==> src/rtl/elink_axi_pkg.sv <==
// Shared AXI3 constants and types for the elink write master.
package elink_axi_pkg;

  localparam int ID_W_DEF = 12;

  localparam logic [2:0] AXI_SIZE_4B      = 3'b010;
  localparam logic [1:0] AXI_BURST_INCR   = 2'b01;
  localparam logic [3:0] AXI_CACHE_BUFMOD = 4'b0011;

  localparam logic [1:0] AXI_RESP_OKAY   = 2'b00;
  localparam logic [1:0] AXI_RESP_EXOKAY = 2'b01;
  localparam logic [1:0] AXI_RESP_SLVERR = 2'b10;
  localparam logic [1:0] AXI_RESP_DECERR = 2'b11;

  typedef logic [ID_W_DEF-1:0] axi_id_t;

  // Saturating 16-bit increment used by the error counter.
  function automatic logic [15:0] sat_inc16(input logic [15:0] v);
    return (v == 16'hFFFF) ? v : v + 16'd1;
  endfunction

endpackage

==> src/rtl/elink_id_fifo.sv <==
// Small synchronous FIFO holding the IDs of writes awaiting a B response.
// Push and pop may happen in the same cycle, including when full.
module elink_id_fifo
  import elink_axi_pkg::*;
#(
  parameter int WIDTH = ID_W_DEF,
  parameter int DEPTH = 4
) (
  input  logic             clk,
  input  logic             rst_n,
  input  logic             push,
  input  logic [WIDTH-1:0] push_data,
  input  logic             pop,
  output logic [WIDTH-1:0] pop_data,
  output logic             empty,
  output logic             full
);

  localparam int PTR_W = (DEPTH > 1) ? $clog2(DEPTH) : 1;
  localparam int CNT_W = $clog2(DEPTH + 1);

  logic [WIDTH-1:0] mem [DEPTH];
  logic [PTR_W-1:0] wr_ptr;
  logic [PTR_W-1:0] rd_ptr;
  logic [CNT_W-1:0] count;
  logic             push_ok;
  logic             pop_ok;

  assign empty    = (count == '0);
  assign full     = (count == CNT_W'(DEPTH));
  assign pop_ok   = pop && !empty;
  assign push_ok  = push && (!full || pop_ok);
  assign pop_data = mem[rd_ptr];

  // Advance a pointer, wrapping at the configured depth (which need not fill the pointer range).
  function automatic logic [PTR_W-1:0] ptr_inc(input logic [PTR_W-1:0] p);
    return (p == PTR_W'(DEPTH - 1)) ? '0 : p + PTR_W'(1);
  endfunction

  // Storage array; contents are don't-care until written, so it carries no reset.
  always_ff @(posedge clk) begin
    if (push_ok) begin
      mem[wr_ptr] <= push_data;
    end
  end

  // Pointer and occupancy bookkeeping.
  always_ff @(posedge clk or negedge rst_n) begin
    if (!rst_n) begin
      wr_ptr <= '0;
      rd_ptr <= '0;
      count  <= '0;
    end else begin
      if (push_ok) begin
        wr_ptr <= ptr_inc(wr_ptr);
      end
      if (pop_ok) begin
        rd_ptr <= ptr_inc(rd_ptr);
      end
      case ({push_ok, pop_ok})
        2'b10:   count <= count + CNT_W'(1);
        2'b01:   count <= count - CNT_W'(1);
        default: count <= count;
      endcase
    end
  end

endmodule

==> src/rtl/elink_axi_wr_master.sv <==
// Single-beat AXI3 write master feeding the elink slave write port.
// One host request becomes one AW beat plus one W beat; B responses are
// matched in order against the IDs that were issued.
module elink_axi_wr_master
  import elink_axi_pkg::*;
#(
  parameter int ID_W    = 12,
  parameter int MAX_OUT = 4,
  parameter int ID_BASE = 0
) (
  input  logic            m_axi_aclk,
  input  logic            m_axi_aresetn,

  input  logic            req_valid,
  output logic            req_ready,
  input  logic [31:0]     req_addr,
  input  logic [31:0]     req_data,
  input  logic [3:0]      req_strb,

  output logic            m_axi_awvalid,
  input  logic            m_axi_awready,
  output logic [31:0]     m_axi_awaddr,
  output logic [ID_W-1:0] m_axi_awid,
  output logic [7:0]      m_axi_awlen,
  output logic [2:0]      m_axi_awsize,
  output logic [1:0]      m_axi_awburst,
  output logic [1:0]      m_axi_awlock,
  output logic [3:0]      m_axi_awcache,
  output logic [2:0]      m_axi_awprot,
  output logic [3:0]      m_axi_awqos,

  output logic            m_axi_wvalid,
  input  logic            m_axi_wready,
  output logic [31:0]     m_axi_wdata,
  output logic [3:0]      m_axi_wstrb,
  output logic [ID_W-1:0] m_axi_wid,
  output logic            m_axi_wlast,

  input  logic            m_axi_bvalid,
  output logic            m_axi_bready,
  input  logic [ID_W-1:0] m_axi_bid,
  input  logic [1:0]      m_axi_bresp,

  output logic            resp_valid,
  output logic            resp_err,
  output logic [15:0]     err_count,
  output logic [4:0]      outstanding
);

  logic [ID_W-1:0] next_id;
  logic [ID_W-1:0] fifo_head;
  logic            fifo_empty;
  logic            fifo_full;
  logic            accept;
  logic            aw_hs;
  logic            w_hs;
  logic            b_hs;
  logic            b_err;

  // Every beat is a single 4-byte INCR transfer with bufferable/modifiable cache attributes.
  assign m_axi_awlen   = 8'd0;
  assign m_axi_awsize  = AXI_SIZE_4B;
  assign m_axi_awburst = AXI_BURST_INCR;
  assign m_axi_awlock  = 2'b00;
  assign m_axi_awcache = AXI_CACHE_BUFMOD;
  assign m_axi_awprot  = 3'b000;
  assign m_axi_awqos   = 4'b0000;
  assign m_axi_wlast   = 1'b1;

  // Ready depends on registered state only so the requester never sees a
  // combinational loop through req_valid. The FIFO flags always track
  // outstanding; folding them in keeps the two views from ever diverging.
  assign req_ready    = !m_axi_awvalid && !m_axi_wvalid &&
                        (outstanding < 5'(MAX_OUT)) && !fifo_full;
  assign m_axi_bready = (outstanding != 5'd0) && !fifo_empty;

  assign accept = req_valid && req_ready;
  assign aw_hs  = m_axi_awvalid && m_axi_awready;
  assign w_hs   = m_axi_wvalid && m_axi_wready;
  assign b_hs   = m_axi_bvalid && m_axi_bready;
  assign b_err  = (m_axi_bresp != AXI_RESP_OKAY) || (m_axi_bid != fifo_head);

  elink_id_fifo #(
    .WIDTH (ID_W),
    .DEPTH (MAX_OUT)
  ) u_id_fifo (
    .clk       (m_axi_aclk),
    .rst_n     (m_axi_aresetn),
    .push      (accept),
    .push_data (next_id),
    .pop       (b_hs),
    .pop_data  (fifo_head),
    .empty     (fifo_empty),
    .full      (fifo_full)
  );

  // Capture the request payload and ID; held stable while either valid is up.
  always_ff @(posedge m_axi_aclk or negedge m_axi_aresetn) begin
    if (!m_axi_aresetn) begin
      m_axi_awaddr <= '0;
      m_axi_wdata  <= '0;
      m_axi_wstrb  <= '0;
      m_axi_awid   <= '0;
      m_axi_wid    <= '0;
    end else if (accept) begin
      m_axi_awaddr <= req_addr;
      m_axi_wdata  <= req_data;
      m_axi_wstrb  <= req_strb;
      m_axi_awid   <= next_id;
      m_axi_wid    <= next_id;
    end
  end

  // AW and W valids rise together on accept and fall independently on their own handshakes.
  always_ff @(posedge m_axi_aclk or negedge m_axi_aresetn) begin
    if (!m_axi_aresetn) begin
      m_axi_awvalid <= 1'b0;
      m_axi_wvalid  <= 1'b0;
    end else begin
      if (accept) begin
        m_axi_awvalid <= 1'b1;
      end else if (aw_hs) begin
        m_axi_awvalid <= 1'b0;
      end
      if (accept) begin
        m_axi_wvalid <= 1'b1;
      end else if (w_hs) begin
        m_axi_wvalid <= 1'b0;
      end
    end
  end

  // Next ID to issue; wraps naturally at the ID width.
  always_ff @(posedge m_axi_aclk or negedge m_axi_aresetn) begin
    if (!m_axi_aresetn) begin
      next_id <= ID_W'(ID_BASE);
    end else if (accept) begin
      next_id <= next_id + ID_W'(1);
    end
  end

  // Writes issued but not yet responded; an accept and a B handshake together cancel out.
  always_ff @(posedge m_axi_aclk or negedge m_axi_aresetn) begin
    if (!m_axi_aresetn) begin
      outstanding <= 5'd0;
    end else begin
      case ({accept, b_hs})
        2'b10:   outstanding <= outstanding + 5'd1;
        2'b01:   outstanding <= outstanding - 5'd1;
        default: outstanding <= outstanding;
      endcase
    end
  end

  // One-cycle response pulse per B handshake, flagging bad status or an out-of-order ID.
  always_ff @(posedge m_axi_aclk or negedge m_axi_aresetn) begin
    if (!m_axi_aresetn) begin
      resp_valid <= 1'b0;
      resp_err   <= 1'b0;
    end else begin
      resp_valid <= b_hs;
      resp_err   <= b_hs && b_err;
    end
  end

  // Saturating tally of errored responses, bumped on each resp_err pulse.
  always_ff @(posedge m_axi_aclk or negedge m_axi_aresetn) begin
    if (!m_axi_aresetn) begin
      err_count <= 16'd0;
    end else if (resp_err) begin
      err_count <= sat_inc16(err_count);
    end
  end

endmodule

==> config.mk <==
export PLATFORM = asap7
export DESIGN_NAME = elink_axi_wr_master
export DESIGN_NICKNAME = d
export VERILOG_FILES = /design/src/rtl/elink_axi_pkg.sv /design/src/rtl/elink_id_fifo.sv /design/src/rtl/elink_axi_wr_master.sv
export SDC_FILE = /design/constraint.sdc
export NUM_CORES = 1
export LEC_CHECK = 0
export ABC_AREA = 0
export ABC_CLOCK_PERIOD_IN_PS = 525
export BUFFER_PORTS_ARGS = -buffer_cell BUFx2_ASAP7_75t_R
export CAP_MARGIN = 10
export CORE_MARGIN = 2.5
export CORE_UTILIZATION = 59
export CORNER = BC
export DETAILED_ROUTE_END_ITERATION = 8
export PLACE_DENSITY_LB_ADDON = 0.25
export SLEW_MARGIN = 20
export SYNTH_ARGS = -nofsm -noshare
export SYNTH_HDL_FRONTEND = slang
export SYNTH_HIERARCHICAL = 1
export SYNTH_MINIMUM_KEEP_SIZE = 0
export SYNTH_SLANG_ARGS = --single-unit
export TNS_END_PERCENT = 1
==> constraint.sdc <==
# times in ps, capacitances in fF
create_clock -name m_axi_aclk -period 525 [get_ports m_axi_aclk]
set_input_delay 26.25 -clock m_axi_aclk [delete_from_list [all_inputs] [get_ports m_axi_aclk]]
set_output_delay 26.25 -clock m_axi_aclk [all_outputs]
set_load 0.5 [all_outputs]
# == Word-level counts from Yosys, hierarchy flattened ==
# Memories as Yosys holds them, arrays and structs flattened.
# Index checks and enable logic that the tools add are counted.
# word_totals
n_memories,1
inputBits,88
output_inout_bits,146
word_cells,69
mem_bits_rw,48
reg_bits,124
# classes
order_cmp,1
mux,10
reduce_logical,25
eq_ne,9
n_addsub,8
n_bitwise,1
# mem_list
memory,depth,width,read_ports,rd_clocked_by_memory_dff,write_ports,line_no,source
u_id_fifo.mem,4,12,1,0,1,elink_id_fifo.sv:22,logic [WIDTH-1:0] mem [DEPTH];
# ops
op,n
"16-bit by 1-bit adder with 16-bit output, second input constant",1
"16-bit equality test, second input constant",1
"12-bit by 1-bit adder with 12-bit output, second input constant",1
12-bit inequality test,1
1-bit logical AND,11
5-bit one-hot mux with 2 select lines,1
2-bit nonzero test,5
"2-bit equality test, second input constant",4
1-bit 2-to-1 mux,6
3-bit one-hot mux with 2 select lines,1
"5-bit by 1-bit adder with 5-bit output, second input constant",1
"5-bit by 3-bit less-than comparator with 1-bit output, second input constant",1
5-bit nonzero test,1
"5-bit by 1-bit subtractor with 5-bit output, second input constant",1
"2-bit by 1-bit adder with 2-bit output, second input constant",2
"2-bit by 1-bit equality test with 1-bit output, second input constant",2
1-bit logical NOT,4
2-bit 2-to-1 mux,2
"3-bit by 1-bit adder with 3-bit output, second input constant",1
"3-bit equality test, second input constant",1
3-bit logical NOT,1
"3-bit by 1-bit subtractor with 3-bit output, second input constant",1
1-bit logical OR,2
2-bit AND reduction,1
1-bit inverter,1

# == Logic depth before layout (Yosys ltp) ==
# Gate-level depths: netlist of the first run.
# logic_depth
word_depth,9
ltp_mapped,13
ltp_nobuf,10

# == Hierarchy ==
# The synthesis of the first run kept the hierarchy.
# by_module_without_submodules
mod,instances,cells_each,area_per_inst_um2,seq_area_each_um2
elink_axi_wr_master,1,572,81.561,44.352
elink_id_fifo,1,295,38.506,16.650

# == Least setup slack after synthesis of the first run ==
# OpenSTA, ideal clock, no wires.
# synth_path
path_type,reg2reg
from,register u_id_fifo.count[1]
to,memory u_id_fifo/mem[1][9] in the netlist's numbering
required_ps,510.0
path_stages_with_launch,13
synth_period_minus_slack_ps,275.7
t_arrival_ps,260.7
slack_ps,249.3
setup_time_ps,15.0
n_path_buf,4
path_cell_list,DFFASRHQNx1 -> BUFx6f -> AND2x4 -> AND2x2 -> OR5x1 -> BUFx3 -> INVx1 -> BUFx3 -> INVx1 -> AOI211x1 -> BUFx3 -> AND3x1 -> AO21x2
# synth_via
word_cells_on_any_way,13
classes_between,eq/ne (1); mux (2); reduce/logical (10)
# synth_rtl
element,line_no,source
from (decl),elink_id_fifo.sv:25,logic [CNT_W-1:0] count;
from (signal assigned),elink_id_fifo.sv:61,2'b10: count <= count + CNT_W'(1);
from (signal assigned),elink_id_fifo.sv:62,2'b01: count <= count - CNT_W'(1);
from (signal assigned),elink_id_fifo.sv:63,default: count <= count;
3-bit equality test,elink_id_fifo.sv:30,assign full = (count == CNT_W'(DEPTH));
named net fifo_full,elink_axi_wr_master.sv:53,logic fifo_full;
1-bit logical NOT,elink_axi_wr_master.sv:74,(outstanding < 5'(MAX_OUT)) && !fifo_full;
1-bit logical AND,elink_axi_wr_master.sv:74,
1-bit logical AND,elink_axi_wr_master.sv:77,assign accept = req_valid && req_ready;
named net accept,elink_axi_wr_master.sv:54,logic accept;
1-bit logical AND,elink_id_fifo.sv:32,assign push_ok = push && (!full || pop_ok);
1-bit 2-to-1 mux,elink_id_fifo.sv:42,if (push_ok) begin
1-bit 2-to-1 mux (implied by the code),elink_id_fifo.sv:43,mem[wr_ptr] <= push_data;
to (decl),elink_id_fifo.sv:22,
# The timed path passes the listed nets, and every way through them passes these cells.

# == Worst setup path after layout of the first run ==
# layout_path
from,register u_id_fifo.count[1]
to,memory u_id_fifo/mem[1][8] in the netlist's numbering
# The elaborated chain is that of the path after synthesis.

==> results of run 1 <==
-- timing repair --
action / 4_1_cts / 5_1_grt
hold buffers: 127 / 11
resized for setup: 0 / 0
setup endpoints to repair: 0 / 0
endpoints found under the hold margin: 103 / 35
-- power groups by stage --
stage | combinational, W | sequential [W] | clock, W
floorplan | 0.000709 | 0.000857 | 0
finish | 0.000923 | 0.000892 | 0.000429
global placement | 0.000880 | 0.000897 | 0
detailed placement | 0.000886 | 0.000899 | 0
global route | 0.000967 | 0.000901 | 0.000446
CTS | 0.000914 | 0.000888 | 0.000431
-- cell usage after synthesis --
library cell	instances	share of area (%)
AND2x2	74	5.4
AND2x4	1	0.12
AND3x1	18	1.3
AND4x1	3	0.26
AND4x2	1	0.097
AND5x1	2	0.19
AO211x2	2	0.39
AO21x1	87	6.3
AO21x2	10	0.85
AO32x1	1	0.097
AOI211x1	1	0.15
AOI22x1	2	0.24
BUFx2	69	4.2
BUFx3	8	0.58
BUFx6f	2	0.24
DFFASRHQNx1	124	39
DFFHQNx1	48	12
FAx1	1	0.17
INVx1	156	5.7
NAND2x1	69	5.0
NAND3x1	2	0.27
NOR2x1	9	0.66
NOR3x1	2	0.27
OA211x2	13	1.3
OA21x2	68	5.8
OA222x2	1	0.15
OAI21x1	8	0.78
OR2x2	18	1.3
OR3x1	10	0.73
OR3x4	1	0.11
OR4x1	7	0.60
OR4x2	1	0.097
OR5x1	8	0.78
TIEHIx1	2	0.073
TIELOx1	1	0.036
XNOR2x1	3	0.44
XNOR2x2	25	3.3
XOR2x2	9	1.2
-- kinds of logic (layout without fill, tap and decap cells) --
logic type	count (synthesis)	count (layout)	synth area share, %
AO/OA/AOI/OAI	193	193	16.0
XOR/XNOR	37	37	4.98
adder cells (fa/ha/maj)	1	1	0.170
buffers and inverters	235	537	10.7
flip-flops	172	172	50.8
other	3	151	0.109
AND/OR/NAND/NOR	226	226	17.2
-- layout make-up --
type / instances / area [µm²]
clock inverters: 8 / 0.671
clock buffers: 24 / 4.46
repair buffers: 349 / 26.1
fillers: 887 / 44.4
well taps: 104 / 3.03
flip-flops and latches: 172 / 61.0
multi-input cells: 457 / 46.3
tie cells: 151 / 6.60
inverters: 156 / 6.82
-- through the flow --
step / utilization (%) / power (W)
4_1_cts: 77.0 / 0.00223
5_1_grt: 77.7 / 0.00231
3_3_place_gp: 69.8 / 0.00178
6_report: 77.7 / 0.00224
3_5_place_dp: 69.8 / 0.00179
2_1_floorplan: - / 0.00157
-- final timing paths --
path,from,to,depth (start not counted)
worst max-delay path,u_id_fifo/count[1],u_id_fifo/mem[1][8],8
worst min-delay path,m_axi_aresetn,m_axi_awaddr[3],4
worst max register to register,u_id_fifo/count[1],u_id_fifo/mem[1][8],8
worst min register to register,err_count[15],err_count[15],1
max in group asynchronous,m_axi_aresetn,err_count[1],4
min in group m_axi_aclk,req_data[22],m_axi_wdata[22],4
-- worst reg2reg max path, stage by stage, from the launching register on --
cell and delay (ps):
DFFASRHQNx1 65, AND2x4 29, AND2x2 16, OR5x1 49
INVx1 36, INVx1 29, AOI211x1 60, NAND2x1 48
AO21x2 30
-- state kept, by name, indices dropped and copies added (netlist names), 4 cells and up --
name,cells
m_axi_wstrb,4
m_axi_wid,12
m_axi_awaddr,32
next_id,12
outstanding,5
u_id_fifo/mem,48
err_count,16
m_axi_wdata,32
-- routing by layer --
layer / up-vias / routed length (µm) / GRT usage, %
M4: 165 / 407 / 4.22
M5: 0 / 186 / 3.37
M6: 0 / 0 / 0
M1: 3395 / - / -
M7: - / 0 / 0
M2: 4846 / 961 / 19.1
M3: 768 / 1440 / 19.2
==> metrics, run 1 <==
Via density 6.46; Placement Setup Slack 163 ps; Root Buffer BUFx4; worst hold slack -1.11 ps; clock slew at reported path FFs 16 ps; Cell Rows 52; crit-path max cell delay 65 ps; die width 19.3 µm; Syn Area/Cell 0.138 µm²; clk_skew 5.40 ps; number of DRC markers in iteration 0 244; full die area 371 µm²; post-CTS setup buffers 0; CP Data Required Time 583 ps; routed wire length 2990 µm; Initial Util 60.2%; CP top delay family simple AND/OR/NAND/NOR gates; share of power burned in registers 39.7%; Clock Path Buffers 2; Final period util 69.7%; CTS tree built; Post-Layout Cell Count 1,421; P_sw 0.000711 W; drt wl/cell 2.11 µm; Boundary Pins 234; DRT Pass-1 Iters 4; cell repeated most along the worst path INVx1; Max-Cap Viols 0; clock sink count 172; largest net degree at the start of global routing 125; cell count after synthesis 867; Total Nets Final 1,393; Post-Place Cell Area 139 µm²; first-pass GRT wire length 4430 µm; Final Hold Vio Count 4; die height 19.3 µm; # H-tree levels 4; Post-route DRC 0; Cell variety after synth 38; clock power share 19.1%; maximum VDD drop 4570 µV; Critical-path top delay cell DFFASRHQNx1; gr ovfl total 0; Worst Tran Pin Value 255 ps; internal power 0.00153 W; CP Launch Type flop; largest fanout on the critical path 14; failing checks negative hold slack; leakage power 82.4 nW; via count 9,174; share of post-route cells with drive strength above 1 46.1%; Setup TNS 0 ps; most frequent cells in the layout 346 x BUFx2, 156 x INVx1, 129 x TIEHIx1; Switching Fraction 31.7%; Slew Limit Headroom 20.3%; Cell Chain, Critical Path AND2x4 > AND2x2 > OR5x1 > INVx1 > INVx1 > AOI211x1 > NAND2x1 > AO21x2; fin worst setup slack 159 ps; CTS Buf Count 17; vias in the first global route 8,256; Slew Limit Fails 0; RSZ-0062 raised after global routing false; GPL Wtd Cong 0.556; CP Data Arrival Time 424 ps; Peak Freq 2730 MHz; Synth-to-Final Area Change 29.1%; core area 199 µm²; Logic pwr share 41.1%; sequential-to-total area share from yosys stat 50.8%; R2R Setup Slk 159 ps; setup violators final 0; HP Class in -> async; Detailed Place HPWL 2040 µm; synthesized cell area 120 µm²; placed insts 1,249; Finished Cell Area 155 µm²; Seq cells post-synth 172; final antenna-violating net count 0; clock insertion delay at the later pin of the skew report 63 ps; total track usage 9.39%; Power Density 14,500 nW/µm²; CP Buf/Inv Count 2; diode count 0; min Tclk post-route 366 ps; Crit Path Category reg -> reg; critical path endpoint category flop; run status complete, but fails checks; commonest non-fill, non-tap cell in the layout BUFx2; Ys Warns 33; Buffers on Ports 206
Power figures use the tool's default switching activity.
==> run 2: changes to the inputs <==
--- a/config.mk
+++ b/config.mk
@@ -5,12 +5,12 @@
 export SDC_FILE = /design/constraint.sdc
 export NUM_CORES = 1
 export LEC_CHECK = 0
-export ABC_AREA = 0
-export ABC_CLOCK_PERIOD_IN_PS = 525
+export ABC_AREA = 1
+export ABC_CLOCK_PERIOD_IN_PS = 350
 export BUFFER_PORTS_ARGS = -buffer_cell BUFx2_ASAP7_75t_R
 export CAP_MARGIN = 10
 export CORE_MARGIN = 2.5
-export CORE_UTILIZATION = 59
+export CORE_UTILIZATION = 55
 export CORNER = BC
 export DETAILED_ROUTE_END_ITERATION = 8
 export PLACE_DENSITY_LB_ADDON = 0.25
==> constraint.sdc (replaced) <==
# times in ps, capacitances in fF
create_clock -name m_axi_aclk -period 350 [get_ports m_axi_aclk]
set_input_delay 17.5 -clock m_axi_aclk [delete_from_list [all_inputs] [get_ports m_axi_aclk]]
set_output_delay 17.5 -clock m_axi_aclk [all_outputs]
set_load 0.5 [all_outputs]
==> run 2 against run 1 <==
The flow still finishes with violations (negative hold slack). Synthesized cell count increased by 3.2%. Via count up 5.9%. Global-route usage barely moved. Combinational power up 57%. Critical path type unchanged. Critical endpoint is now u_id_fifo/mem[1][11]. Largest cell class unchanged.
==> metrics, run 2 <==
via count 9,712 (+5.9%); CP Buf/Inv Count 3 (+1); CP Data Arrival Time 382 ps (-42 ps); Final Hold Vio Count 2 (-2); Syn Area/Cell 0.140 µm² (+1.2%); Async SR Flop Fraction 72.1% (unchanged); Buffers on Ports 206 (unchanged); leakage power 85.7 nW (+4.1%); largest fanout on the critical path 24 (+10); fill cell count 1,043 (+18%); maximum VDD drop 5650 µV (+24%); overall power 0.00334 W (+49%); clock sink count 172 (unchanged); diode count 0 (unchanged); cell count after synthesis 895 (+3.2%); Clock Path Buffers 2 (unchanged); cell repeated most along the worst path NAND2x2; clock slew at reported path FFs 13 ps (-3 ps); clock insertion delay at the later pin of the skew report 64 ps (about the same); Switching Fraction 34.6% (+2.8 points); core area 223 µm² (+12%); Seq cells post-synth 172 (unchanged); RSZ-0062 raised after global routing false; top cells by instance count after synthesis 137 x AO21x1, 132 x INVx1, 124 x DFFASRHQNx1; run status complete, but fails checks; CTS Buf Count 17 (unchanged); CP Launch Type flop; setup violators final 0 (unchanged); Final period util 93.6% (+24 points); Critical-path top delay cell DFFASRHQNx1; share of power burned in registers 37.9% (-1.8 points); Setup TNS 0 ps (unchanged); min Tclk post-route 328 ps (-38.3 ps); post-synth top area cell DFFASRHQNx1; M2 Routed Length 1010 µm (+4.6%); routed wire length 3220 µm (+7.5%); max reg flops 48 (unchanged); Synth-to-Final Area Change 31.7%; gr ovfl total 0 (unchanged); P_sw 0.00116 W (+62%); fin worst setup slack 22.3 ps (-137 ps); area share of the largest cell type after synthesis 37.5% (-1.7 points); crit-path max cell delay 58 ps (-7 ps); vias in the first global route 9,225 (+12%); DRT Pass-1 Iters 4 (unchanged); Peak Freq 3050 MHz (+12%); sequential-to-total area share from yosys stat 48.6% (-2.2 points); worst hold slack -1.73 ps (-0.625 ps); number of DRC markers in iteration 0 258 (+5.7%); GPL Wtd Cong 0.546 (-1.8%); # H-tree levels 4 (unchanged); CP Data Required Time 404 ps (-179 ps); Slew Limit Fails 0 (unchanged); Ys Warns 33 (unchanged); die width 20.1 µm (+4.3%); most frequent cell after synthesis AO21x1; Post-route DRC 0 (unchanged); largest registers u_id_fifo/mem: 48 flops, m_axi_awaddr: 32 flops, m_axi_wdata: 32 flops; drt wl/cell 2.10 µm (-0.43%); Cell Chain, Critical Path NAND2x2 > NOR2x2 > INVx1 > AND4x2 > NAND2x2 > INVx4 > INVx1 > AOI21x1 > NAND2x2 > NAND2x1 > OA21x2; Cell variety after synth 36 (-5.3%); clock power share 18.8% (-0.3 points); Crit Path Category reg -> reg; CTS tree built; Logic pwr share 43.4% (+2.3 points); Initial Util 56.3% (-3.9 points); Post-Route Utilization 74.1% (-3.6 points); Biggest register u_id_fifo/mem; most frequent cells in the layout 425 x BUFx2, 137 x AO21x1, 132 x INVx1; Via density 6.33 (-1.9%); WL M4 341 µm (-16%); clk_skew 4.21 ps (-1.19 ps); HP Class in -> async; Boundary Pins 234 (unchanged); die height 20.1 µm (+4.3%); full die area 404 µm² (+8.9%); failing checks negative hold slack; DR WL M3 1610 µm (+12%); Cell Rows 55 (+5.8%); Placement Setup Slack 26.3 ps (-137 ps); largest net degree at the start of global routing 103 (-18%); Root Buffer BUFx4; CP top delay family simple AND/OR/NAND/NOR gates; share of post-route cells with drive strength above 1 40.0% (-6.1 points); internal power 0.00219 W (+43%); synthesized cell area 125 µm² (+4.5%); top_reg_cell synth DFFASRHQNx1; commonest non-fill, non-tap cell in the layout BUFx2; Max-Cap Viols 0 (unchanged); Detailed Place HPWL 2120 µm (+4.1%); Total Nets Final 1,500 (+7.7%); Worst Tran Pin Value 226 ps (-29.3 ps); final antenna-violating net count 0 (unchanged); first-pass GRT wire length 4890 µm (+10%); Synth area leaders DFFASRHQNx1 37%, DFFHQNx1 11%, AO21x1 9.6%; critical path endpoint category flop; Power Density 20,200 nW/µm² (+40%); Slew Limit Headroom 29.5% (+9.2 points); total track usage 9.39% (about the same)
## run 2: cell count changes in the layout (fill, tap and decap cells not counted), sizes merged, moves of 40 or more
cell and delta:
AND2 -64, AO21 +40, NOR2 +50, OA21 -42
BUF +82, AND3 +57
## run 2: power groups by stage
stage          clock [W]  sequential (W)  combinational (W)
3_3_place_gp           0         0.00128            0.00136
6_report        0.000628         0.00127            0.00145
2_1_floorplan          0         0.00125            0.00107
3_5_place_dp           0         0.00128            0.00137
5_1_grt         0.000653         0.00128            0.00152
4_1_cts         0.000633         0.00126            0.00144
## run 2: cell type report
type	instances	area, µm²	share of cell area [%]
multi-input combinational	498	51.3	31.1
tie	151	6.60	4.00
timing repair buffer	435	32.0	19.4
sequential	172	61.0	36.9
inverter	136	6.09	3.69
clock inverter	12	1.04	0.627
clock buffer	20	3.91	2.37
tap	110	3.21	1.94
## run 2: what timing repair did
item / in CTS / in global routing
setup buffers: 0 / 0
hold endpoints to repair: 136 / 6
setup endpoints to repair: 0 / 0
hold buffers: 215 / 4
resized for setup: 0 / 0
## run 2: logic make-up after synthesis
group | after synthesis | share of synthesized area, %
fa+ha+maj | 1 | 0.163
simple gates | 238 | 18.5
flops | 172 | 48.6
xor+xnor | 45 | 5.78
compound gates | 214 | 16.5
buf+inv | 222 | 10.4
other cells | 3 | 0.105
## run 2: through the flow
step	cells	hold slack, ps	cell area, µm²
3_5_place_dp	1283	25.4	144
4_1_cts	1530	0.179	165
3_3_place_gp	1283	25.2	144
6_report	1534	-1.73	165
2_1_floorplan	1043	0.597	132
5_1_grt	1534	0.182	165
## run 2: per-layer routing
metal  vias to the layer above  share of wire (%)  track usage [%]
M5                           4                7.9             4.45
M2                        5167                 31             17.9
M4                         197                 11             3.99
M7                           -                  0                0
M6                           2                  0                0
M1                        3662                  -                -
M3                         680                 50             19.6
## run 2: final timing paths
check / depth (start not counted) / end / start / slack, ps
max: 11 / u_id_fifo/mem[1][11] / u_id_fifo/count[0] / 22
min: 4 / m_axi_awaddr[31] / m_axi_aresetn / -2
max reg2reg: 11 / u_id_fifo/mem[1][11] / u_id_fifo/count[0] / 22
min reg2reg: 1 / u_id_fifo/mem[2][0] / u_id_fifo/mem[2][0] / 36
max in group asynchronous: 5 / err_count[8] / m_axi_aresetn / 224
min in group m_axi_aclk: 5 / m_axi_wstrb[2] / req_strb[2] / 3
## run 2: worst reg2reg max path: stages, from the launching register on
cell         delay, ps
DFFASRHQNx1         58
NAND2x2             25
NOR2x2              12
INVx1                8
AND4x2              30
NAND2x2             14
INVx4               13
INVx1               14
AOI21x1             47
NAND2x2             51
NAND2x1             29
OA21x2              18
==> run 3: changes to the inputs <==
--- a/config.mk
+++ b/config.mk
@@ -10,7 +10,7 @@
 export BUFFER_PORTS_ARGS = -buffer_cell BUFx2_ASAP7_75t_R
 export CAP_MARGIN = 10
 export CORE_MARGIN = 2.5
-export CORE_UTILIZATION = 55
+export CORE_UTILIZATION = 45
 export CORNER = BC
 export DETAILED_ROUTE_END_ITERATION = 8
 export PLACE_DENSITY_LB_ADDON = 0.25
==> run 3 against run 2 <==
The run now ends clean. Clock skew up 1.3 ps. Critical path depth down 2. Non-clock buffer count up 3. Hold slack better by 5.7 ps. Cell area up 1.1%. Total power up 0.43%. Combinational power about the same. Setup slack worse by 7.4 ps.
==> metrics, run 3 (synthesis results as in run 2) <==
Final period util 95.7% (+2.1 points); DR WL M3 1490 µm (-7.5%); full die area 471 µm² (+16%); CTS Buf Count 17 (unchanged); Final Hold Vio Count 0 (-2); # H-tree levels 4 (unchanged); Critical Path Source u_id_fifo/count[0]; Root Buffer BUFx4; die width 21.7 µm (+7.9%); Cell Chain, Critical Path NAND2x2 > NOR2x2 > INVx1 > AND4x2 > NAND2x2 > BUFx6f > BUFx16f > NOR2x1 > XOR2x2; M2 Routed Length 1050 µm (+4.2%); Worst Tran Pin Value 201 ps (-24.7 ps); overall power 0.00336 W (+0.43%); cell repeated most along the worst path NAND2x2; min Tclk post-route 335 ps (+7.36 ps); Via density 6.14 (-3.1%); GPL Wtd Cong 0.534 (-2.3%); post-CTS setup buffers 0 (unchanged); CP Launch Type flop; critical path endpoint category flop; Hold Startpoint req_data[31]; CP Data Arrival Time 382 ps (about the same); Power Density 20,100 nW/µm² (-0.70%); leakage power 87.0 nW (+1.5%); via count 9,500 (-2.2%); Detailed Place HPWL 2180 µm (+2.9%); vias in the first global route 8,980 (-2.7%); DRT Pass-1 Iters 4 (unchanged); gr ovfl total 0 (unchanged); crit-path max cell delay 57 ps (about the same); number of DRC markers in iteration 0 228 (-12%); Setup TNS 0 ps (unchanged); largest fanout on the critical path 82 (+240%); largest net degree at the start of global routing 103 (unchanged); final antenna-violating net count 0 (unchanged); most frequent cells in the layout 427 x BUFx2, 137 x AO21x1, 132 x INVx1; CP Data Required Time 397 ps (-7 ps); first-pass GRT wire length 4810 µm (-1.6%); total track usage 7.89% (-1.5 points); Clock Path Buffers 2 (unchanged); commonest non-fill, non-tap cell in the layout BUFx2; Max-Cap Viols 0 (unchanged); clk_skew 5.51 ps (+1.30 ps); HP Class in -> reg; setup violators final 0 (unchanged); drt wl/cell 2.03 µm (-3.1%); Boundary Pins 234 (unchanged); Critical-path top delay cell DFFASRHQNx1; largest registers u_id_fifo/mem: 48 flops, m_axi_awaddr: 32 flops, m_axi_wdata: 32 flops; Post-Route Utilization 61.0% (-13 points); CP Buf/Inv Count 3 (unchanged); core area 274 µm² (+23%); share of power burned in registers 37.5% (-0.4 points); clock insertion delay at the later pin of the skew report 64 ps (about the same); R2R Path Start u_id_fifo/count[0]; RSZ-0062 raised after global routing false; Switching Fraction 34.3% (-0.27 points); maximum VDD drop 9500 µV (+68%); Cell Rows 61 (+11%); Slew Limit Headroom 37.2% (+7.7 points); Post-route DRC 0 (unchanged); Crit Path Category reg -> reg; worst hold slack 3.94 ps (+5.67 ps); clock sink count 172 (unchanged); share of post-route cells with drive strength above 1 40.0% (+0.084 points); Buffers on Ports 206 (unchanged); clock slew at reported path FFs 13 ps (about the same); diode count 0 (unchanged); WL M4 314 µm (-7.9%); internal power 0.00221 W (+0.85%); Logic pwr share 42.8% (-0.6 points); clock power share 19.6% (+0.8 points); routed wire length 3140 µm (-2.2%); Synth-to-Final Area Change 33.2%; Initial Util 45.8% (-10 points); CTS tree built; Biggest register u_id_fifo/mem; Peak Freq 2980 MHz (-2.2%); Total Nets Final 1,503 (+0.20%); die height 21.7 µm (+7.9%); max reg flops 48 (unchanged); run status complete, no violations; CP top delay family simple AND/OR/NAND/NOR gates; P_sw 0.00115 W (-0.35%); Slew Limit Fails 0 (unchanged)
-- run 3: tightest hold or removal path: stages --
cell and delay, ps:
BUFx2 11, BUFx2 12, BUFx2 12, AND3x1 11, AO21x1 13
-- run 3: repair_timing --
item	in CTS	in global routing
resized for setup	0	0
hold buffers	222	0
setup endpoints to repair	0	0
hold endpoints to repair	116	0
-- run 3: metal layers --
layer	vias to the layer above	part of all wire (%)	track usage, %
M1	3666	-	-
M2	4994	33	14.9
M3	605	47	15.9
M4	231	10	3.47
M5	4	9.1	4.45
M6	0	0	0
M7	-	0	0
-- run 3: power by group through the flow --
stage | clock, W | sequential, W | combinational [W]
finish | 0.000660 | 0.00126 | 0.00144
global route | 0.000687 | 0.00127 | 0.00152
CTS | 0.000669 | 0.00126 | 0.00144
detailed placement | 0 | 0.00128 | 0.00137
global placement | 0 | 0.00128 | 0.00137
floorplan | 0 | 0.00125 | 0.00107
-- run 3: final cells by class --
cell class,count,area (µm²)
multi-input cells,498,51.3
flip-flops and latches,172,61.0
tie cells,151,6.60
fillers,1395,107
well taps,122,3.56
clock buffers,19,4.04
clock inverters,12,2.00
inverters,136,6.09
repair buffers,438,32.4
-- run 3: stage by stage --
step	instances	setup slack, ps	area [µm²]
floorplan	1043	46.5	132
global placement	1294	32.3	145
detailed placement	1294	26.7	145
CTS	1547	27.6	167
global route	1548	11.0	167
finish	1548	15.0	167
-- run 3: path summary, 6_finish.rpt --
path | to | slack (ps) | cells after the start
max | next_id[1] | 15 | 9
min | m_axi_wdata[31] | 4 | 5
max reg2reg | next_id[1] | 15 | 9
min reg2reg | u_id_fifo/mem[2][0] | 36 | 1
max in group asynchronous | err_count[15] | 288 | 5
min in group asynchronous | next_id[0] | 9 | 5
